`src/rtl/alu_seq.sv`:
```
// Handshaked 16-function ALU with valid/ready on both sides and a multi-cycle restoring divider.
// Define ALU_DIV_EN to build the divider; without it, opcode 0011 completes at once with ERR=1.
module alu_seq #(
  parameter int OPRND_WIDTH = 8,
  parameter int OUT_WIDTH   = 2 * OPRND_WIDTH,
  parameter int CTRL_WIDTH  = 4
) (
  input  logic                   CLK,
  input  logic                   RST,
  input  logic                   IN_VALID,
  output logic                   IN_READY,
  input  logic [OPRND_WIDTH-1:0] A,
  input  logic [OPRND_WIDTH-1:0] B,
  input  logic [CTRL_WIDTH-1:0]  ALU_FUN,
  output logic [OUT_WIDTH-1:0]   ALU_OUT,
  output logic                   OUT_VALID,
  input  logic                   OUT_READY,
  output logic                   ERR
);

  localparam int W = OPRND_WIDTH;

  localparam logic [1:0] ST_IDLE = 2'd0;
  localparam logic [1:0] ST_DONE = 2'd2;

  localparam logic [CTRL_WIDTH-1:0] OP_ADD  = CTRL_WIDTH'(0);
  localparam logic [CTRL_WIDTH-1:0] OP_SUB  = CTRL_WIDTH'(1);
  localparam logic [CTRL_WIDTH-1:0] OP_MUL  = CTRL_WIDTH'(2);
  localparam logic [CTRL_WIDTH-1:0] OP_DIV  = CTRL_WIDTH'(3);
  localparam logic [CTRL_WIDTH-1:0] OP_AND  = CTRL_WIDTH'(4);
  localparam logic [CTRL_WIDTH-1:0] OP_OR   = CTRL_WIDTH'(5);
  localparam logic [CTRL_WIDTH-1:0] OP_NAND = CTRL_WIDTH'(6);
  localparam logic [CTRL_WIDTH-1:0] OP_NOR  = CTRL_WIDTH'(7);
  localparam logic [CTRL_WIDTH-1:0] OP_NOP  = CTRL_WIDTH'(8);
  localparam logic [CTRL_WIDTH-1:0] OP_EQ   = CTRL_WIDTH'(9);
  localparam logic [CTRL_WIDTH-1:0] OP_GT   = CTRL_WIDTH'(10);
  localparam logic [CTRL_WIDTH-1:0] OP_LT   = CTRL_WIDTH'(11);
  localparam logic [CTRL_WIDTH-1:0] OP_SRA  = CTRL_WIDTH'(12);
  localparam logic [CTRL_WIDTH-1:0] OP_SLA  = CTRL_WIDTH'(13);
  localparam logic [CTRL_WIDTH-1:0] OP_SRB  = CTRL_WIDTH'(14);
  localparam logic [CTRL_WIDTH-1:0] OP_SLB  = CTRL_WIDTH'(15);

  logic [1:0]           state_q, state_d;
  logic [OUT_WIDTH-1:0] alu_out_q, alu_out_d;
  logic                 err_q, err_d;
  logic [OUT_WIDTH-1:0] a_ext, b_ext, op_res;
  logic                 op_err, op_div;
  logic                 accept;

  assign IN_READY  = (state_q == ST_IDLE) || ((state_q == ST_DONE) && OUT_READY);
  assign accept    = IN_VALID && IN_READY;
  assign OUT_VALID = (state_q == ST_DONE);
  assign ALU_OUT   = alu_out_q;
  assign ERR       = err_q;

  // Single-cycle result of the presented opcode; op_div flags a divide that needs iteration.
  always_comb begin
    a_ext  = OUT_WIDTH'(A);
    b_ext  = OUT_WIDTH'(B);
    op_res = '0;
    op_err = 1'b0;
    op_div = 1'b0;
    case (ALU_FUN)
      OP_ADD:  op_res = a_ext + b_ext;
      OP_SUB:  op_res = a_ext - b_ext;
      OP_MUL:  op_res = a_ext * b_ext;
      OP_DIV: begin
`ifdef ALU_DIV_EN
        if (B == '0) begin
          op_res = '1;
          op_err = 1'b1;
        end else begin
          op_div = 1'b1;
        end
`else
        op_err = 1'b1;
`endif
      end
      OP_AND:  op_res = a_ext & b_ext;
      OP_OR:   op_res = a_ext | b_ext;
      OP_NAND: op_res = ~(a_ext & b_ext);
      OP_NOR:  op_res = ~(a_ext | b_ext);
      OP_NOP:  op_res = '0;
      OP_EQ:   op_res = (A == B) ? OUT_WIDTH'(1) : '0;
      OP_GT:   op_res = (A > B) ? OUT_WIDTH'(2) : '0;
      OP_LT:   op_res = (A < B) ? OUT_WIDTH'(3) : '0;
      OP_SRA:  op_res = a_ext >> 1;
      OP_SLA:  op_res = a_ext << 1;
      OP_SRB:  op_res = b_ext >> 1;
      OP_SLB:  op_res = b_ext << 1;
      default: op_res = '0;
    endcase
  end

`ifdef ALU_DIV_EN
  localparam int         CNT_W   = $clog2(W) + 1;
  localparam logic [1:0] ST_BUSY = 2'd1;

  logic [W-1:0]     dvsr_q, quo_q, rem_q;
  logic [W-1:0]     quo_n, rem_n;
  logic [W:0]       shifted, trial;
  logic [CNT_W-1:0] cnt_q;
  logic             div_last;

  // One restoring step: shift in the next dividend bit, subtract, keep only if non-negative.
  always_comb begin
    shifted = {rem_q, quo_q[W-1]};
    trial   = shifted - {1'b0, dvsr_q};
    if (!trial[W]) begin
      rem_n = trial[W-1:0];
      quo_n = {quo_q[W-2:0], 1'b1};
    end else begin
      rem_n = shifted[W-1:0];
      quo_n = {quo_q[W-2:0], 1'b0};
    end
  end

  assign div_last = (cnt_q == CNT_W'(W - 1));

  always_ff @(posedge CLK or negedge RST) begin
    if (!RST) begin
      dvsr_q <= '0;
      quo_q  <= '0;
      rem_q  <= '0;
      cnt_q  <= '0;
    end else if (accept && op_div) begin
      dvsr_q <= B;
      quo_q  <= A;
      rem_q  <= '0;
      cnt_q  <= '0;
    end else if (state_q == ST_BUSY) begin
      quo_q <= quo_n;
      rem_q <= rem_n;
      cnt_q <= cnt_q + 1'b1;
    end
  end
`endif

  always_comb begin
    state_d   = state_q;
    alu_out_d = alu_out_q;
    err_d     = err_q;
    case (state_q)
      ST_IDLE, ST_DONE: begin
        if (accept) begin
          state_d   = ST_DONE;
          alu_out_d = op_res;
          err_d     = op_err;
`ifdef ALU_DIV_EN
          if (op_div) begin
            state_d   = ST_BUSY;
            alu_out_d = alu_out_q;
            err_d     = err_q;
          end
`endif
        end else if ((state_q == ST_DONE) && OUT_READY) begin
          state_d = ST_IDLE;
        end
      end
`ifdef ALU_DIV_EN
      ST_BUSY: begin
        // The final step's result goes straight into ALU_OUT.
        if (div_last) begin
          state_d   = ST_DONE;
          alu_out_d = OUT_WIDTH'({rem_n, quo_n});
          err_d     = 1'b0;
        end
      end
`endif
      default: state_d = ST_IDLE;
    endcase
  end

  always_ff @(posedge CLK or negedge RST) begin
    if (!RST) begin
      state_q   <= ST_IDLE;
      alu_out_q <= '0;
      err_q     <= 1'b0;
    end else begin
      state_q   <= state_d;
      alu_out_q <= alu_out_d;
      err_q     <= err_d;
    end
  end

endmodule
```
`config.mk`:
```
export PLATFORM = asap7
export DESIGN_NAME = alu_seq
export DESIGN_NICKNAME = d
export VERILOG_FILES = /design/src/rtl/alu_seq.sv
export SDC_FILE = /design/constraint.sdc
export NUM_CORES = 1
export LEC_CHECK = 0
export BUFFER_PORTS_ARGS = -buffer_cell BUFx2_ASAP7_75t_R
export CELL_PAD_IN_SITES_DETAIL_PLACEMENT = 1
export CELL_PAD_IN_SITES_GLOBAL_PLACEMENT = 1
export CORE_ASPECT_RATIO = 1.25
export CORE_MARGIN = 2.5
export CORE_UTILIZATION = 40
export CORNER = BC
export CTS_CLUSTER_SIZE = 12
export DETAILED_ROUTE_END_ITERATION = 10
export GPL_TIMING_DRIVEN = 0
export PLACE_DENSITY_LB_ADDON = 0.25
export SETUP_SLACK_MARGIN = 10.0
export SYNTH_ARGS = -nofsm -noshare
export SYNTH_HDL_FRONTEND = slang
export SYNTH_SLANG_ARGS = --single-unit
```
`constraint.sdc`:
```
# times in ps, capacitances in fF
create_clock -name CLK -period 910 [get_ports CLK]
set_clock_uncertainty 10 [all_clocks]
set_input_delay 136.5 -clock CLK [delete_from_list [all_inputs] [get_ports CLK]]
set_output_delay 136.5 -clock CLK [all_outputs]
set_load 2 [all_outputs]
```
==> summary.md <==
| Metric | Value |
|---|---|
| Worst Tran Pin Value | `89.6 ps` |
| Ys flop type | `DFFASRHQNx1` |
| Worst hold path class | `reg2reg` |
| Nets | `between 600 and 700` |
| Clock transition at the registers of the reported paths | `about 14 ps` |
| Vias per inst | `about 7` |
| Initial Utilization | `0.409` |
| Chip width | `~16 µm` |
| Core area | `about 150 µm²` |
| Critical path class | `in2reg` |
| Max Root-Sink Buffers | `2` |
| Row count | `50` |
| Die Y | `18.7 µm` |
| Clock latency on the worst-skew pair | `about 37 ps` |
| Utilization after layout | `0.453` |
| Synth warnings | `1` |
| Share of cells above drive strength 1 | `0.446` |
| Setup TNS | `0 ps` |
| IO buf count | `34` |
| Area of the die | `roughly 300 µm²` |
| Syn Inst Count | `524` |
| Commonest non-fill, non-tap cell in the layout | `INVx1` |
| Post-CTS Setup Bufs | `0` |
| CTS resizes | `0` |
| Number of global-route vias before repair | `about 4,700` |
| Syn avg cell area | `roughly 0.11 µm²` |
| CTS Root Cell | `BUFx4` |
| Drt drc | `0` |
| Final Max Slew Viols | `0` |
| Unrepaired setup endpoints after global routing | `false` |
| CTS tree | `done` |
| Num CTS Buffers | `3` |
| Synthesized area | `approximately 60 µm²` |
| Dpl hpwl | `1290 µm` |
| Hold Fails Final Rpt | `0` |
| Worst path max stage delay | `about 72 ps` |
| Critical path cell sequence | `BUFx2, BUFx2, AND2x2, XNOR2x2, XNOR2x2, FAx1, INVx1, FAx1, INVx1, FAx1, OA211x2, AO21x1, AO211x2, AND2x2, OR3x1, AND4x1, AO21x1, NAND2x1, OA21x2` |
| Final antenna-violating net count | `0` |
| Drt initial violations | `approximately 100` |
| Final setup viols | `0` |
| Post-synth ARST share | `1.00` |
| CP Launch Type | `input pin` |
| Crit-path max FO | `10` |
| Fmax | `1670 MHz` |
| Routed length per instance | `~2.3 µm` |
| Final instance area | `between 60 and 70 µm²` |
| Max IR drop VDD | `1710 µV` |
| Final Power | `approximately 0.32 mW` |
| All-Layer GR Usage | `0.0616` |
| CP max-delay cell | `FAx1` |
| Status | `finished, final reports clean` |
| ANT cells | `0` |
| Gpl congestion | `just over 0.6` |
| CTS sink cnt | `18` |
| CTS Hold Buffers Added | `0` |
| GRT Residual Overflow | `0` |
| WL final | `1530 µm` |
| DRT Pass-1 Iters | `4` |
| Worst EP arrival | `slightly above 600 ps` |
| Most frequent cells in the layout | `89 x INVx1, 62 x BUFx2, 62 x AND2x2, 41 x FAx1, 31 x XNOR2x2` |
| Largest net degree at the start of global routing | `19` |
| Period minus WS final | `around 600 ps` |
| Number of distinct library cells after synthesis | `39` |
| Post-DP Area | `66.3 µm²` |
| Most used cell, CP | `FAx1` |
| Leakage Power | `45.0 nW` |
| PD cells | `about 5000 mW/mm²` |
| Synthesis-stage register bit count | `18` |
| First-pass GRT wire length | `2430 µm` |
| Via count | `between 4,000 and 5,000` |
| Area grow syn2layout | `10.7%` |
| Worst Path Required | `924 ps` |
| Period utilization | `0.656` |
| Slew headroom | `0.720` |
| Worst setup EP type | `flip-flop` |
| Max_cap viols | `0` |
| Register area share after synthesis | `0.113` |
| Top-Level Pins | `43` |
| H-tree level count | `1` |
-- area by class of cell --
cell class	count	area (µm²)
plain buffers	29	2.19
clock buffers	3	0.306
fillers	1036	80.6
inverters	90	3.95
multi-input cells	386	47.2
flip-flops and latches	18	6.82
well taps	100	2.92
tie cells	18	0.787
repair buffers	34	2.48
-- synth_stat cells, types with 16 or more instances --
cell type	instances	area share
NAND2x1	22	0.032
OA21x2	23	0.039
AO21x1	29	0.042
AND2x2	62	0.090
FAx1	41	0.14
XOR2x2	17	0.045
BUFx2	28	0.034
AND3x1	26	0.038
DFFASRHQNx1	18	0.11
AO221x1	16	0.039
OR2x2	17	0.025
MAJx2	21	0.046
XNOR2x2	31	0.083
INVx1	89	0.065
-- power by group --
group / internal (mW) / leakage [nW] / switching (mW)
clock network: 0.00793 / 0.228 / 0.00832
logic: 0.141 / 42.6 / 0.133
registers: 0.0321 / 2.13 / 0.00156
total: 0.181 / 45.0 / 0.143
-- path summary, 6_finish.rpt --
kind,cells after the start,endpoint,slack (ps),from
max,19,ALU_OUT[15]$_DFFE_PN0P_,313,B[2]
min,2,ERR$_DFFE_PN0P_,38,ERR$_DFFE_PN0P_
max reg2reg,8,ALU_OUT[8]$_DFFE_PN0P_,676,state_q[1]$_DFFE_PN0P_
min reg2reg,2,ERR$_DFFE_PN0P_,38,ERR$_DFFE_PN0P_
max in group asynchronous,1,ALU_OUT[0]$_DFFE_PN0P_,783,RST
min in group asynchronous,1,ALU_OUT[10]$_DFFE_PN0P_,93,RST
-- metal layers --
| metal | vias to the layer above | track usage | wire [µm] |
|---|---|---|---|
| M1 | 1732 | - | - |
| M2 | 2681 | 0.130 | 578 |
| M3 | 225 | 0.139 | 797 |
| M4 | 29 | 0.0113 | 111 |
| M5 | 0 | 0.0141 | 45 |
| M6 | 0 | 0 | 0 |
| M7 | - | 0 | 0 |
-- sequential cells by signal, summed over array words and instances (netlist names) --
register	flops
ALU_OUT	16
ERR	1
state_q	1
-- worst max-delay path, delay by kind of cell --
kind                       cells  cell delay [ps]
adders and majority gates      3              131
AOI/OAI and AO/OA              5              121
and+or+nand+nor                5               94
buffers and inverters          4               77
xor gates and xnor gates       2               47
-- logic make-up (layout without fill, tap and decap cells) --
| group | after synthesis | after routing | synth area share |
|---|---|---|---|
| flops | 18 | 18 | 0.113 |
| fa+ha+maj | 62 | 62 | 0.185 |
| xor+xnor | 55 | 55 | 0.148 |
| other cells | 1 | 18 | 0.000727 |
| buf+inv | 119 | 156 | 0.102 |
| simple gates | 165 | 165 | 0.248 |
| compound gates | 104 | 104 | 0.203 |
-- metrics by stage --
step	hold WS (ps)	setup slack [ps]	std cells
5_1_grt	40.3	293	678
4_1_cts	38.9	313	678
2_1_floorplan	37.4	314	541
3_3_place_gp	38.8	275	675
3_5_place_dp	38.4	275	675
6_report	38.1	313	678
(Power assumes the default switching activity.)
